$ cat config.mk
export PLATFORM = asap7
export DESIGN_NAME = crc_serial_engine_flat
export DESIGN_NICKNAME = d
export VERILOG_FILES = /design/src/rtl/crc_serial_engine_pkg.sv /design/src/rtl/crc_serial_engine_if.sv /design/src/rtl/crc_serial_engine_lfsr.sv /design/src/rtl/crc_serial_engine.sv /design/src/flat_wrapper.sv
export SDC_FILE = /design/constraint.sdc
export NUM_CORES = 1
export LEC_CHECK = 0
export BUFFER_PORTS_ARGS = -buffer_cell BUFx3_ASAP7_75t_R
export CAP_MARGIN = 5
export CORE_MARGIN = 1.2
export CORE_UTILIZATION = 55
export CORNER = TC
export DETAILED_ROUTE_END_ITERATION = 8
export GPL_TIMING_DRIVEN = 0
export HOLD_SLACK_MARGIN = 10.0
export PLACE_DENSITY = 0.75
export SYNTH_ARGS = -nofsm -noshare
export SYNTH_HDL_FRONTEND = slang
export SYNTH_HIERARCHICAL = 1
export SYNTH_MINIMUM_KEEP_SIZE = 0
export SYNTH_SLANG_ARGS = --single-unit
$ cat constraint.sdc
# times in ps, capacitances in fF
create_clock -name clk -period 420 [get_ports clk]
set_input_delay 126 -clock clk [delete_from_list [all_inputs] [get_ports clk]]
set_output_delay 126 -clock clk [all_outputs]
set_load 1 [all_outputs]
$ cat src/rtl/crc_serial_engine_pkg.sv
// Shared types and USB CRC constants for the serial CRC engine.
package crc_serial_engine_pkg;

  typedef enum logic [1:0] {IDLE, CALC, APPEND} state_t;
  typedef enum logic {CRC_SEL0 = 1'b0, CRC_SEL1 = 1'b1} crc_sel_t;
  typedef enum logic {MODE_GEN = 1'b0, MODE_CHK = 1'b1} crc_mode_t;

  localparam int          USB_CRC5_W     = 5;
  localparam logic [4:0]  USB_CRC5_POLY  = 5'h05;
  localparam logic [4:0]  USB_CRC5_RES   = 5'h0C;
  localparam int          USB_CRC16_W    = 16;
  localparam logic [15:0] USB_CRC16_POLY = 16'h8005;
  localparam logic [15:0] USB_CRC16_RES  = 16'h800D;
  localparam logic        CRC_INIT_BIT   = 1'b1;

endpackage

$ cat src/rtl/crc_serial_engine_if.sv
// Serial bitstream and control bundle between the packet codec and the CRC engine.
interface crc_serial_engine_if;
  logic clear;
  logic start;
  logic pkttype;
  logic chk_mode;
  logic inb;
  logic recving;
  logic pause_out;
  logic pause_in;
  logic outb;
  logic sending;
  logic crc_done;
  logic crc_ok;

  modport slave (
    input  clear, start, pkttype, chk_mode, inb, recving, pause_out,
    output pause_in, outb, sending, crc_done, crc_ok
  );

  modport master (
    output clear, start, pkttype, chk_mode, inb, recving, pause_out,
    input  pause_in, outb, sending, crc_done, crc_ok
  );
endinterface

$ cat src/rtl/crc_serial_engine_lfsr.sv
// MSB-first serial CRC register; init has priority over shift.
module crc_serial_engine_lfsr
  import crc_serial_engine_pkg::*;
#(
  parameter int         W    = 5,
  parameter logic [W-1:0] POLY = '0
) (
  input  logic         clk,
  input  logic         rst,
  input  logic         init,
  input  logic         shift,
  input  logic         din,
  output logic [W-1:0] q
);

  logic fb;

  assign fb = din ^ q[W-1];

  always_ff @(posedge clk or posedge rst) begin
    if (rst) begin
      q <= {W{CRC_INIT_BIT}};
    end else if (init) begin
      q <= {W{CRC_INIT_BIT}};
    end else if (shift) begin
      q <= {q[W-2:0], 1'b0} ^ (fb ? POLY : '0);
    end
  end

endmodule

$ cat src/rtl/crc_serial_engine.sv
// Serial CRC generate/append and check engine with two per-packet CRC flavours.
module crc_serial_engine
  import crc_serial_engine_pkg::*;
#(
  parameter int                CRC0_W    = USB_CRC5_W,
  parameter logic [CRC0_W-1:0] CRC0_POLY = USB_CRC5_POLY,
  parameter logic [CRC0_W-1:0] CRC0_RES  = USB_CRC5_RES,
  parameter int                CRC1_W    = USB_CRC16_W,
  parameter logic [CRC1_W-1:0] CRC1_POLY = USB_CRC16_POLY,
  parameter logic [CRC1_W-1:0] CRC1_RES  = USB_CRC16_RES,
  parameter int                MAXW      = 16
) (
  input logic                 clk,
  input logic                 rst,
  crc_serial_engine_if.slave  bus
);

  localparam int CW = $clog2(MAXW);

  genvar gi;
  generate
    for (gi = 0; gi < 2; gi++) begin : g_wchk
      localparam int WCHK = (gi == 0) ? CRC0_W : CRC1_W;
      if (WCHK > MAXW || WCHK < 2) begin : g_bad_width
        $error("crc_serial_engine: CRC width %0d outside 2..%0d", WCHK, MAXW);
      end
    end
  endgenerate

  state_t          state_reg;
  crc_sel_t        sel_reg;
  crc_mode_t       mode_reg;
  logic [CW-1:0]   cnt_reg;
  logic            done_reg;
  logic            ok_reg;

  logic [CRC0_W-1:0] crc0_q;
  logic [CRC1_W-1:0] crc1_q;
  logic [MAXW-1:0]   crc_cur;
  logic [CW-1:0]     last_idx;
  logic [CW-1:0]     bit_idx;
  logic              crc_bit;
  logic              res_ok;
  logic              append_done;
  logic              lfsr_init;
  logic              lfsr_shift;

  assign crc_cur     = (sel_reg == CRC_SEL1) ? MAXW'(crc1_q) : MAXW'(crc0_q);
  assign last_idx    = (sel_reg == CRC_SEL1) ? CW'(CRC1_W - 1) : CW'(CRC0_W - 1);
  // cnt is 0 during CALC, so this also yields the MSB for the first appended bit
  assign bit_idx     = last_idx - cnt_reg;
  assign crc_bit     = ~crc_cur[bit_idx];
  assign res_ok      = (sel_reg == CRC_SEL1) ? (crc1_q == CRC1_RES) : (crc0_q == CRC0_RES);
  assign append_done = (state_reg == APPEND) && !bus.pause_out && (cnt_reg == last_idx);
  assign lfsr_init   = bus.clear || (state_reg == IDLE) || append_done;
  assign lfsr_shift  = (state_reg == CALC) && bus.recving && !bus.pause_out;

  crc_serial_engine_lfsr #(.W(CRC0_W), .POLY(CRC0_POLY)) u_lfsr0 (
    .clk   (clk),
    .rst   (rst),
    .init  (lfsr_init),
    .shift (lfsr_shift),
    .din   (bus.inb),
    .q     (crc0_q)
  );

  crc_serial_engine_lfsr #(.W(CRC1_W), .POLY(CRC1_POLY)) u_lfsr1 (
    .clk   (clk),
    .rst   (rst),
    .init  (lfsr_init),
    .shift (lfsr_shift),
    .din   (bus.inb),
    .q     (crc1_q)
  );

  always_comb begin
    bus.outb     = bus.inb;
    bus.sending  = 1'b0;
    bus.pause_in = 1'b0;
    case (state_reg)
      CALC: begin
        if (bus.recving) begin
          bus.sending = 1'b1;
        end else if (mode_reg == MODE_GEN) begin
          bus.sending  = 1'b1;
          bus.pause_in = 1'b1;
          bus.outb     = crc_bit;
        end
      end
      APPEND: begin
        bus.sending  = 1'b1;
        bus.pause_in = 1'b1;
        bus.outb     = crc_bit;
      end
      default: ;
    endcase
  end

  always_ff @(posedge clk or posedge rst) begin
    if (rst) begin
      state_reg <= IDLE;
      sel_reg   <= CRC_SEL0;
      mode_reg  <= MODE_GEN;
      cnt_reg   <= '0;
      done_reg  <= 1'b0;
      ok_reg    <= 1'b0;
    end else begin
      done_reg <= 1'b0;
      if (bus.clear) begin
        state_reg <= IDLE;
        cnt_reg   <= '0;
        ok_reg    <= 1'b0;
      end else begin
        case (state_reg)
          IDLE: begin
            if (bus.start) begin
              sel_reg   <= crc_sel_t'(bus.pkttype);
              mode_reg  <= crc_mode_t'(bus.chk_mode);
              ok_reg    <= 1'b0;
              state_reg <= CALC;
            end
          end
          CALC: begin
            if (!bus.recving) begin
              if (mode_reg == MODE_CHK) begin
                ok_reg    <= res_ok;
                done_reg  <= 1'b1;
                state_reg <= IDLE;
              end else if (!bus.pause_out) begin
                cnt_reg   <= CW'(1);
                state_reg <= APPEND;
              end
            end
          end
          APPEND: begin
            if (!bus.pause_out) begin
              if (cnt_reg == last_idx) begin
                cnt_reg   <= '0;
                state_reg <= IDLE;
              end else begin
                cnt_reg <= cnt_reg + 1'b1;
              end
            end
          end
          default: state_reg <= IDLE;
        endcase
      end
    end
  end

  assign bus.crc_done = done_reg;
  assign bus.crc_ok   = ok_reg;

endmodule

$ cat src/flat_wrapper.sv
// flat-port wrapper written by rule: the top's interface ports become plain ports
module crc_serial_engine_flat import crc_serial_engine_pkg::*;
#(
  parameter int                CRC0_W    = USB_CRC5_W,
  parameter logic [CRC0_W-1:0] CRC0_POLY = USB_CRC5_POLY,
  parameter logic [CRC0_W-1:0] CRC0_RES  = USB_CRC5_RES,
  parameter int                CRC1_W    = USB_CRC16_W,
  parameter logic [CRC1_W-1:0] CRC1_POLY = USB_CRC16_POLY,
  parameter logic [CRC1_W-1:0] CRC1_RES  = USB_CRC16_RES,
  parameter int                MAXW      = 16
)
  (clk, rst, bus_clear, bus_start, bus_pkttype, bus_chk_mode, bus_inb, bus_recving, bus_pause_out, bus_pause_in, bus_outb, bus_sending, bus_crc_done, bus_crc_ok);
  crc_serial_engine_if bus_i ();
  input logic clk;
  input logic rst;
  input wire logic [$bits(bus_i.clear)-1:0] bus_clear;
  input wire logic [$bits(bus_i.start)-1:0] bus_start;
  input wire logic [$bits(bus_i.pkttype)-1:0] bus_pkttype;
  input wire logic [$bits(bus_i.chk_mode)-1:0] bus_chk_mode;
  input wire logic [$bits(bus_i.inb)-1:0] bus_inb;
  input wire logic [$bits(bus_i.recving)-1:0] bus_recving;
  input wire logic [$bits(bus_i.pause_out)-1:0] bus_pause_out;
  output wire logic [$bits(bus_i.pause_in)-1:0] bus_pause_in;
  output wire logic [$bits(bus_i.outb)-1:0] bus_outb;
  output wire logic [$bits(bus_i.sending)-1:0] bus_sending;
  output wire logic [$bits(bus_i.crc_done)-1:0] bus_crc_done;
  output wire logic [$bits(bus_i.crc_ok)-1:0] bus_crc_ok;
  assign bus_i.clear = bus_clear;
  assign bus_i.start = bus_start;
  assign bus_i.pkttype = bus_pkttype;
  assign bus_i.chk_mode = bus_chk_mode;
  assign bus_i.inb = bus_inb;
  assign bus_i.recving = bus_recving;
  assign bus_i.pause_out = bus_pause_out;
  assign bus_pause_in = bus_i.pause_in;
  assign bus_outb = bus_i.outb;
  assign bus_sending = bus_i.sending;
  assign bus_crc_done = bus_i.crc_done;
  assign bus_crc_ok = bus_i.crc_ok;
  crc_serial_engine #(.CRC0_W(CRC0_W), .CRC0_POLY(CRC0_POLY), .CRC0_RES(CRC0_RES), .CRC1_W(CRC1_W), .CRC1_POLY(CRC1_POLY), .CRC1_RES(CRC1_RES), .MAXW(MAXW)) u_core (.clk(clk), .rst(rst), .bus(bus_i));
endmodule
* Yosys cells after proc, flatten, opt, wreduce, memory -nomap -nowiden
Index checks and enable logic that the tools add are counted.
** Operators by class
- $add $sub $neg :: 2
- $mul :: 0
- Divide/modulo/power cells :: 0
- $lt $le $gt $ge :: 1
- Equality and inequality tests :: 13
- Shift operators :: 0
- Muxes and demuxes :: 43
- Bitwise gates (word level) :: 6
- Reduce and logical (&&, ||, !) cells :: 15
** Operators by type and width (count)
- 2-to-1 mux 16 bit :: 4
- 2-to-1 mux 4 bit :: 7
- inequality test 3 bit (second input constant) :: 6
- equality test 16 bit (second input constant) :: 1
- XOR 16 bit :: 1
- 2-to-1 mux 1 bit :: 15
- 2-to-1 mux 2 bit :: 7
- 2-to-1 mux 5 bit :: 2
- AND reduction 5 bit :: 2
- one-hot mux 1 bit (2 select lines) :: 4
- one-hot mux 4 bit (2 select lines) :: 1
- one-hot mux 2 bit (3 select lines) :: 1
- nonzero test 3 bit :: 2
- equality test 5 x 4 -> 1 bit (second input constant) :: 1
- less-than comparator 4 x 5 -> 1 bit (second input constant) :: 1
- XOR 5 x 3 -> 5 bit :: 1
- adder 4 x 1 -> 4 bit (second input constant) :: 1
- binary-select mux 1 bit (select 4 bit) :: 1
- equality test 4 bit :: 1
- logical AND 1 bit :: 4
- inequality test 4 x 3 -> 1 bit (second input constant) :: 1
- AND reduction 4 bit :: 1
- subtractor 4 bit :: 1
- 2-to-1 mux 3 bit :: 1
- 10 further kinds :: 13
** Storage, ports and cells
- Bits in registers :: 31
- Latch bits :: 0
- Bits in writable memories :: 0
- Bits in read-only memories :: 0
- Output and inout port bits :: 5
- Logic and storage cells :: 88
- Memories kept :: 0

* Longest topological paths before layout
Gate-level depths: netlist of the first run.
- Depth after elaboration :: 8
- Depth in mapped cells :: 10
- Mapped depth without buffers :: 7

* Modules after synthesis
Netlist of the first run, hierarchy kept.
** By module, submodules not included
- crc_serial_engine :: instances 1, cells each 159, area each 17.263 um2
- crc_serial_engine_lfsr (u_core.u_lfsr1) :: instances 1, cells each 90, area each 12.495 um2
- crc_serial_engine_lfsr (u_core.u_lfsr0) :: instances 1, cells each 30, area each 3.878 um2

* Worst setup path before layout of the first run
OpenSTA, ideal clock, no wires.
- Path type :: input to output
- From :: input bus_recving
- To :: output bus_outb
- Arrival time :: 288.8 ps
- Required time :: 294.0 ps
- Slack :: 5.2 ps
- Stages :: 7
- Path buffers :: 1
- Path through :: INVx1 > AND4x1 > OR2x2 > BUFx3 > OA211x2 > AND4x1 > AO221x1
** On the way
- Cells in the longest elaborated chain, start to end :: 2
** Ends and longest elaborated chain
- start, declared :: line flat_wrapper.sv:21 : input wire logic [$bits(bus_i.recving)-1:0] bus_recving;
- 2-to-1 mux 1 bit :: line crc_serial_engine.sv:82 : if (bus.recving) begin
- one-hot mux 1 bit (2 select lines) :: line crc_serial_engine.sv:80 : case (state_reg)
- end, declared :: line flat_wrapper.sv:24 : output wire logic [$bits(bus_i.outb)-1:0] bus_outb;
Every way passes these cells.

* Final worst setup path of the first run
- From :: register u_core.sel_reg
- To :: output bus_outb
** On the way
- Cells in the longest elaborated chain, start to end :: 8
- Elaborated cells between the ends (all ways) :: 9
- Classes of those cells :: add/sub (1); mux (7); bitwise (1)
** Ends and longest elaborated chain
- start, declared :: line crc_serial_engine.sv:31 : crc_sel_t sel_reg;
- start signal, assigned :: line crc_serial_engine.sv:117 : sel_reg <= crc_sel_t'(bus.pkttype);
- 2-to-1 mux 4 bit :: line crc_serial_engine.sv:49 : assign last_idx = (sel_reg == CRC_SEL1) ? CW'(CRC1_W - 1) : CW'(CRC0_W - 1);
- subtractor 4 bit :: line crc_serial_engine.sv:51 : assign bit_idx = last_idx - cnt_reg;
- binary-select mux 1 bit (select 4 bit) (*) :: line crc_serial_engine.sv:52 : assign crc_bit = ~crc_cur[bit_idx];
- 2-to-1 mux 1 bit (implied by the code) (*) :: line crc_serial_engine.sv:52
- NOT 1 bit (*) :: line crc_serial_engine.sv:52
- 2-to-1 mux 1 bit :: line crc_serial_engine.sv:84 : end else if (mode_reg == MODE_GEN) begin
- 2-to-1 mux 1 bit :: line crc_serial_engine.sv:82
- one-hot mux 1 bit (2 select lines) (*) :: line crc_serial_engine.sv:80
Every way passes the cells marked *; elsewhere a longest branch is shown, timed or not. The select of a mux whose other input is x is not followed.

==> results of run 1 <==
-- through the flow --
step           power, mW  setup WS [ps]  std cells
3_5_place_dp       0.140          -44.9        376
3_3_place_gp       0.140          -44.3        376
4_1_cts            0.191          -26.5        390
6_report           0.193          -28.2        390
2_1_floorplan      0.131           5.23        307
5_1_grt            0.200          -38.3        390
-- Yosys cell counts, drive strengths merged --
master     instances  area [um2]
AND2              25        2.48
AND3               6       0.525
AND4               6       0.612
AO21              33        2.90
AO22               1       0.131
AO221              4       0.583
AO32               3       0.350
AOI21              2       0.233
AOI211             1       0.175
BUF               14        1.47
DFFASRHQN         31        11.8
INV               58        2.64
NAND2             26        2.27
NAND3              1       0.160
NOR2              10       0.875
OA21               9       0.919
OA211             10        1.17
OAI21              2       0.233
OR2                4       0.350
OR3                6       0.525
OR4                9       0.919
OR5                5       0.598
TIEHI              3       0.131
XNOR2              9        1.47
XOR2               1       0.160
-- final cells by class --
class / count / area [um2] / area share [%]
well taps: 56 / 1.63 / 4.13
multi-input cells: 173 / 17.8 / 44.9
repair buffers: 21 / 2.04 / 5.16
clock buffers: 6 / 0.437 / 1.11
inverters: 58 / 2.70 / 6.82
clock inverters: 1 / 0.0729 / 0.184
plain buffers: 13 / 1.79 / 4.54
flip-flops and latches: 31 / 11.8 / 29.7
tie cells: 31 / 1.36 / 3.43
-- worst min path at each step --
| stage | to | slack [ps] | depth (start not counted) |
|---|---|---|---|
| after floorplan | u_core/bus.crc_ok | 67 | 2 |
| after global placement | u_core/bus.crc_ok | 70 | 2 |
| after detailed placement | u_core/bus.crc_ok | 70 | 2 |
| after CTS | u_core/bus.crc_ok | 69 | 2 |
| after global routing | u_core/bus.crc_ok | 71 | 2 |
| final | u_core/bus.crc_ok | 69 | 2 |
-- layout by cell type (no fill, tap or decap), drive strengths merged --
cell and instances:
AO221 4, OAI21 2, OR5 5, XOR2 1, OA211 10, OR4 9, AND4 6, AO21 33
OA21 9, DFFASRHQN 31, OR2 4, NAND3 1, XNOR2 9, NOR2 10, TIEHI 31, AOI21 2
INV 59, BUF 40, AND3 6, AO32 3, AND2 25, AO22 1, OR3 6, NAND2 26
AOI211 1
-- power groups by stage --
stage	sequential [mW]	combinational (mW)	clock, mW
3_3_place_gp	0.0781	0.0614	0
5_1_grt	0.0756	0.0765	0.0479
4_1_cts	0.0754	0.0707	0.0447
3_5_place_dp	0.0781	0.0617	0
6_report	0.0756	0.0730	0.0440
2_1_floorplan	0.0777	0.0528	0
-- worst max-delay path, stage by stage (launching register included) --
cell and delay, ps:
DFFASRHQNx1 63, BUFx6f 25, BUFx12f 20, NAND2x2 7
OA211x2 35, AO21x1 21, OR4x1 33, AND2x2 21
AO221x1 27, BUFx3 18
-- cell families (layout without fill, tap and decap cells) --
kind of cell	Yosys count	after routing	share of synthesized area (%)
xor+xnor	10	10	4.85
simple gates	98	98	27.7
other cells	3	31	0.390
compound gates	65	65	19.9
flops	31	31	34.9
buf+inv	72	99	12.2
-- per-layer routing --
| layer | vias up | wire, um | track usage [%] |
|---|---|---|---|
| M3 | 133 | 293 | 15.1 |
| M1 | 984 | - | - |
| M2 | 1346 | 257 | 20.3 |
| M5 | 0 | 11 | 1.82 |
| M4 | 13 | 61 | 2.03 |
| M7 | - | 0 | 0 |
| M6 | 0 | 0 | 0 |
-- repair_timing --
item / 4_1_cts / 5_1_grt
setup endpoints to repair: 1 / 1
pin swaps: 3 / 0
hold endpoints to repair: 0 / 0
setup buffers: 8 / 0
resized for setup: 15 / 4
==> metrics.txt, run 1 <==
status=finished, violations left; failing checks=setup timing; clk_skew=4.04 ps; minimum clock period=448 ps; worst setup margin=-28.2 ps; Clock Latency Late Sink=50 ps; setup TNS=-28.2 ps; crit path to=bus_outb; Via-to-Cell Ratio=6.35; DP HPWL=460 um; syn_area_per_cell=0.121 um2; Worst-path clk slew=29 ps; Nets=343; worst-path fanout max=7; hold slack=68.6 ps; Synth-to-Final Area Change=17.6%; Cell Int Power=125 uW; worst slew pin tran=190 ps; Pwr Density=4870 nW/um2; sequential share of power=39.2%; layout cell share with drive strength beyond 1=32.6%; clock sink total=31; Core Area=58.8 um2; CTS H-tree depth=2; Diodes inserted=0; arrival time at the worst endpoint=322 ps; RePlAce Congestion=0.558; routed via count=2476; clock power share=22.8%; Yosys reg bits=31; Port Buffers=13; largest net degree at the start of global routing=17; total CTS buffers=5; Final Util=67.3%; Root Buffer=BUFx2; antenna viol nets, final=0; die height=10.2 um; Fillers=359; f_max=2230 MHz; worst vdd ir=0.00185 V; Tot GR Track Use=8.06%; Die ar.=104 um2; Crit Path Category=flop to primary output; grt ovf=0; Switching Power=67.5 uW; Reg2Reg Setup Slack=35 ps; Largest register FFs=16; Starting DRT DRC Count=82; 1st-pass router iterations=3; Worst R2R End=u_core/u_lfsr1/q[1]; synth unique cells=36; Placed Area=37.6 um2; origin of the critical flop-to-flop path=u_core/sel_reg; Setup crit end kind=primary output; Initial Util=57.2%; synth warn=35; drt total wl=623 um; worst reg-to-reg path cell count=9; final period utilization=107%; Final Max Slew Viols=0; worst hold path class=flop to flop; routed len/inst=1.60 um; cells after synthesis=279; RSZ-0062 raised after global routing=yes; number of global-route vias before repair=2335; post-synthesis cell area=33.6 um2; Switching Share=35.1%; Startpoint Class=flop; setup violators final=1; worst setup path start=u_core/sel_reg; slew margin rel.=40.6%; Row Count=28; die width=10.2 um; first-pass GRT wire length=1070 um; Gate power share=37.9%; min-delay src=u_core/bus.crc_ok; deepest clock path buffer count=2; I/O Pins=14; hold buffers post-CTS=0; sequential share of the synthesized area=34.9%; Max Cap Violations=0; Req. time, crit path=294 ps; clock tree from TritonCTS=done; Hold Violations, Final=0; Lkg Pwr=34.3 nW; final instance area=39.5 um2; DRC=0
(Power assumes the default switching activity.)
==> inputs of run 2 (changes only) <==
Settings changed: CORE_MARGIN 1.2 to 1.5.
==> run 2 against run 1 <==
  * Worst setup slack worse by 0.36 ps
  * Fmax hardly changed
  * Hold slack better by 0.62 ps
  * Wire length is 0.16% higher
  * Count of clock-buffer cells in the layout is 1 higher
  * Clock power is 38% higher
  * Combinational power is 4.9% lower
  * Via count is 2.0% higher
  * Die area is 12% higher
  * Largest power group unchanged
  * First-iteration DRC count is 15% lower
  * Critical path depth is 2 lower
  * The flow still finishes with violations (setup timing)
  * Cell count stayed put
==> metrics.txt, run 2 (synthesis gave the netlist of run 1 again) <==
final cell count without fillers=390; Max Cap Violations=0; final instance area=39.4 um2; Setup crit end kind=primary output; arrival time at the worst endpoint=323 ps; Lkg Pwr=34.1 nW; DP HPWL=470 um; Tot GR Track Use=6.94%; RePlAce Congestion=0.554; clock sink total=31; drt total wl=624 um; RSZ-0062 raised after global routing=yes; Row Count=28; status=finished, violations left; worst slew pin tran=185 ps; 1st-pass router iterations=2; Final Max Slew Viols=0; die height=10.8 um; Placed Cells=376; Largest register FFs=16; Root Buffer=BUFx2; Startpoint Class=flop; Starting DRT DRC Count=70; commonest cells after routing, fill and taps aside=INVx1, AO21x1, DFFASRHQNx1, TIEHIx1, NAND2x1; antenna viol nets, final=0; Crit Path Category=flop to primary output; clock tree from TritonCTS=done; DRC=0; largest net degree at the start of global routing=17; Port Buffers=13; total CTS buffers=5; Worst-path clk slew=32 ps; Via-to-Cell Ratio=6.48; die width=10.8 um; slew margin rel.=42.3%; clk_skew=4.61 ps; minimum clock period=449 ps; Clock Latency Late Sink=51 ps; first-pass GRT wire length=1030 um; Fillers=338; number of global-route vias before repair=2221; deepest clock path buffer count=2; CTS H-tree depth=2; worst-path fanout max=5; Nets=342; Synth-to-Final Area Change=17.2%; Place WS=-46.7 ps; layout cell share with drive strength beyond 1=32.3%; setup violators final=1; Crit-path slowest cell=DFFASRHQNx1; hold slack=69.2 ps; routed via count=2526; Req. time, crit path=294 ps; I/O Pins=14; Pwr Density=5220 nW/um2; Die ar.=117 um2; final period utilization=107%; CP Cell Sequence=NOR2x1 -> OA211x2 -> AO21x1 -> OR4x1 -> AND2x2 -> AO221x1 -> BUFx3; routed len/inst=1.60 um; f_max=2230 MHz; worst vdd ir=0.00227 V; grt ovf=0; Diodes inserted=0; worst setup margin=-28.6 ps; Core Area=58.8 um2; failing checks=setup timing; commonest non-fill, non-tap cell in the layout=INVx1; Slowest Stage Delay on Critical Path=84 ps; Placed Area=37.6 um2; Initial Util=57.2%; hold buffers post-CTS=0; Hold Violations, Final=0; worst hold path class=flop to flop
## run 2: cell count changes in the layout (fill, tap and decap cells not counted)
cell     delta
BUFx8       +2
BUFx3       +1
NAND2x2     -1
BUFx12f     -2
INVx3       -1
BUFx6f      +3
BUFx4f      -3
INVx4       +1
BUFx2       -1
NAND2x1     +1
## run 2: final timing paths
check	start	endpoint	slack [ps]	cells past startpoint
worst min-delay path	u_core/bus.crc_ok	u_core/bus.crc_ok	69	2
min in group asynchronous	rst	u_core/u_lfsr0/q[4]	88	2
worst max-delay path	u_core/cnt_reg[1]	bus_outb	-29	7
max in group asynchronous	rst	u_core/u_lfsr1/q[12]	222	2
worst max register to register	u_core/cnt_reg[0]	u_core/u_lfsr1/q[1]	33	9
worst min register to register	u_core/bus.crc_ok	u_core/bus.crc_ok	69	2
## run 2: layout make-up
class	instances	area [um2]	share of cell area, %
multi-input cells	173	17.7	44.9
flip-flops and latches	31	11.8	29.8
inverters	58	2.70	6.84
repair buffers	20	1.81	4.59
plain buffers	13	1.68	4.25
well taps	56	1.63	4.14
tie cells	31	1.36	3.44
clock buffers	7	0.714	1.81
clock inverters	1	0.0875	0.222
## run 2: critical path: cells and delay by family (launching register included)
kind,cells,cell delay [ps]
AOI/OAI and AO/OA,3,90
buffers and inverters,1,18
and+or+nand+nor,3,77
DFF,1,84
## run 2: per-layer routing
| metal | wire length (um) | global-route usage, % | vias to the layer above |
|---|---|---|---|
| M6 | 0 | 0 | 0 |
| M2 | 251 | 17.0 | 1363 |
| M5 | 11 | 1.47 | 0 |
| M4 | 60 | 2.13 | 11 |
| M3 | 301 | 13.1 | 169 |
| M1 | - | - | 983 |
| M7 | 0 | 0 | - |
## run 2: timing repair
item                                    in CTS  in global routing
endpoints found under the hold margin        0                  0
endpoints found under the setup margin       1                  1
resized for setup                           13                  1
pin swaps                                    2                  0
setup buffers                                7                  0
## run 2: stage by stage
stage	setup TNS [ps]	utilization, %	power, mW
floorplan	0	-	0.131
global placement	-44.6	64.0	0.140
detailed placement	-46.7	64.0	0.140
CTS	-28.1	67.0	0.205
global route	-39.5	67.1	0.212
finish	-28.6	67.1	0.206
## run 2: power by group
part / internal (mW) / switching (mW) / leakage, nW
Sequential: 0.0725 / 0.00302 / 5.94
Combinational: 0.0343 / 0.0352 / 27.2
Clock: 0.0291 / 0.0315 / 0.921
==> inputs of run 3 (changes only) <==
Settings changed: ABC_AREA set to 1.
==> run 3 against run 2 <==
  * The flow still finishes with violations (setup timing)
  * Worst setup slack better by 15 ps
  * Sequential share of layout area up 0.48 points
  * Cell count down 7.4%
  * Largest cell class unchanged
==> metrics.txt, run 3 <==
total CTS buffers=5; antenna viol nets, final=0; layout cell share with drive strength beyond 1=26.6%; Synth-to-Final Area Change=16.3%; largest family of logic cells by synthesized area=compound AO/OA/AOI/OAI gates; final period utilization=103%; arrival time at the worst endpoint=307 ps; worst reg-to-reg path cell count=9; Switching Share=39.6%; crit path to=bus_outb; final instance area=38.8 um2; die width=10.8 um; Hold Violations, Final=0; worst vdd ir=0.00174 V; most frequent cells after synthesis=INVx1, DFFASRHQNx1, NAND2x1; Req. time, crit path=294 ps; largest net degree at the start of global routing=17; routed len/inst=1.53 um; Worst R2R End=u_core/u_lfsr1/q[5]; CP top delay family=flip-flops; multi-input logic area=17.8 um2; synth warn=35; clock sink total=31; syn_area_per_cell=0.133 um2; compound-gate portion of the synthesized area=25.4%; Clock Latency Late Sink=51 ps; Row Count=28; Pwr Density=6680 nW/um2; worst setup path start=u_core/sel_reg; cells after synthesis=250; Max Cap Violations=0; I/O Pins=14; Diodes inserted=0; Fillers=341; Switching Power=103 uW; Worst-path clk slew=30 ps; DP HPWL=439 um; Tot GR Track Use=6.41%; Placed Cells=346; Die ar.=116 um2; Initial Util=56.8%; worst hold path class=flop to flop; Starting DRT DRC Count=53; count leader, synth=INVx1; CP Cell Sequence=BUFx3 -> XOR2x2 -> AOI21x1 -> BUFx3 -> AOI21x1 -> OAI21x1 -> NAND2x1 -> AOI21x1 -> BUFx3; Crit Path Category=flop to primary output; worst setup margin=-13.1 ps; RSZ-0062 raised after global routing=yes; CP Depth=9; adder-cell area share of the yosys netlist=0%; setup violators final=1; 1st-pass router iterations=2; Worst Path Buf+Inv=3; Yosys reg bits=31; sequential share of the synthesized area=35.2%; Nets=314; post-synth top area share=35.2%; deepest clock path buffer count=2; Final Max Slew Viols=0; failing checks=setup timing; f_max=2310 MHz; RePlAce Congestion=0.526; synth unique cells=36; die height=10.8 um; Place WS=20.1 ps; Startpoint Class=flop; DRC=0; post-synthesis cell area=33.4 um2; first-pass GRT wire length=954 um; grt ovf=0; slew margin rel.=42.1%; Lkg Pwr=29.4 nW; flip-flop and latch area=11.8 um2; Largest register FFs=16; commonest cells after routing, fill and taps aside=INVx1, DFFASRHQNx1, TIEHIx1, NAND2x1, BUFx3; Root Buffer=BUFx2; Slowest Stage Delay on Critical Path=76 ps; number of global-route vias before repair=2065; Simple-Gate Fraction of Synth Area=22.6%; Crit-path slowest cell=DFFASRHQNx1; CTS H-tree depth=2; Gate power share=47.1%; commonest non-fill, non-tap cell in the layout=INVx1; drt total wl=554 um; worst-path fanout max=4; worst slew pin tran=185 ps; sequential share of power=30.1%; final cell count without fillers=361; minimum clock period=433 ps; Cell Int Power=157 uW; routed via count=2242; origin of the critical flop-to-flop path=u_core/sel_reg; Most used DFF post-synth=DFFASRHQNx1; Setup crit end kind=primary output; xor and xnor fraction of the mapped netlist area=5.37%; clk_skew=5.14 ps; Async SR Flop Fraction=100%; status=finished, violations left; Placed Area=37.3 um2; Via-to-Cell Ratio=6.21; Core Area=58.8 um2; clock power share=22.8%; clock tree from TritonCTS=done; Reg2Reg Setup Slack=47 ps; synth top area cells=DFFASRHQNx1, AOI22x1, NAND2x1; most area-hungry cell type in the Yosys netlist=DFFASRHQNx1; Port Buffers=12
## run 3: changes by cell type in the layout (fill, tap and decap cells not counted), moves of 6 or more
cell | previous run | this run
AO21x1 | 32 | 11
AOI22x1 | 0 | 18
OA211x2 | 10 | 0
NOR2x1 | 9 | 15
AOI21x1 | 2 | 14
XOR2x2 | 1 | 7
AND4x1 | 6 | 0
INVx1 | 50 | 39
OAI21x1 | 2 | 15
AND2x2 | 20 | 4
## run 3: per-stage QoR
| step | util (%) | TNS, ps | hold slack, ps | total power [mW] |
|---|---|---|---|---|
| after global placement | 63.4 | 0 | 63.9 | 0.193 |
| after detailed placement | 63.4 | 0 | 64.3 | 0.193 |
| after CTS | 65.7 | -15.0 | 60.6 | 0.257 |
| after floorplan | - | 0 | 58.3 | 0.180 |
| after global routing | 66.0 | -26.7 | 61.8 | 0.269 |
| final | 66.0 | -13.1 | 60.5 | 0.259 |
## run 3: kinds of logic after synthesis
logic type,after synthesis
AOI/OAI and AO/OA,71
other,3
and+or+nand+nor,75
xor gates and xnor gates,11
DFF,31
buffers and inverters,59
## run 3: power groups by stage
stage	Sequential (mW)	Clock [mW]	Combinational, mW
final	0.0781	0.0590	0.122
after global placement	0.0820	0	0.110
after detailed placement	0.0821	0	0.111
after global routing	0.0784	0.0616	0.129
after CTS	0.0781	0.0595	0.120
after floorplan	0.0816	0	0.0982
## run 3: worst reg2reg max path, stage delays in order (launching register included)
cell and delay [ps]:
DFFASRHQNx1 76, BUFx12f 30, INVx5 14, NOR2x2 14, OR3x1 36, NOR2x2 20, AO221x1 58, NOR2x2 43
BUFx4f 41, AOI22x1 23
## run 3: worst min path at each step
stage,endpoint,startpoint,depth (start not counted)
floorplan,u_core/u_lfsr1/q[3],u_core/u_lfsr1/q[2],1
global placement,u_core/u_lfsr1/q[14],u_core/u_lfsr1/q[13],1
detailed placement,u_core/u_lfsr1/q[13],u_core/u_lfsr1/q[13],1
CTS,u_core/u_lfsr1/q[12],u_core/u_lfsr1/q[11],1
global route,u_core/u_lfsr1/q[12],u_core/u_lfsr1/q[11],1
finish,u_core/u_lfsr1/q[12],u_core/u_lfsr1/q[11],1
## run 3: layout make-up
| cell class | count | share of cell area [%] |
|---|---|---|
| inverters | 53 | 6.88 |
| flip-flops and latches | 31 | 30.3 |
| tie cells | 31 | 3.49 |
| repair buffers | 20 | 4.66 |
| clock buffers | 7 | 1.92 |
| multi-input cells | 157 | 46.0 |
| plain buffers | 6 | 2.59 |
| well taps | 56 | 4.21 |
## run 3: per-layer routing
| metal | routed length, um | up-vias | GRT usage (%) |
|---|---|---|---|
| M5 | 17 | 0 | 1.83 |
| M1 | - | 884 | - |
| M2 | 226 | 1250 | 15.3 |
| M4 | 40 | 17 | 1.63 |
| M6 | 0 | 0 | 0 |
| M7 | 0 | - | 0 |
| M3 | 269 | 91 | 12.4 |
## run 3: timing repair
item / CTS / global route
setup buffers: 6 / 2
endpoints found under the setup margin: 1 / 1
resized for setup: 0 / 1
hold buffers: 0 / 0
pin swaps: 0 / 8
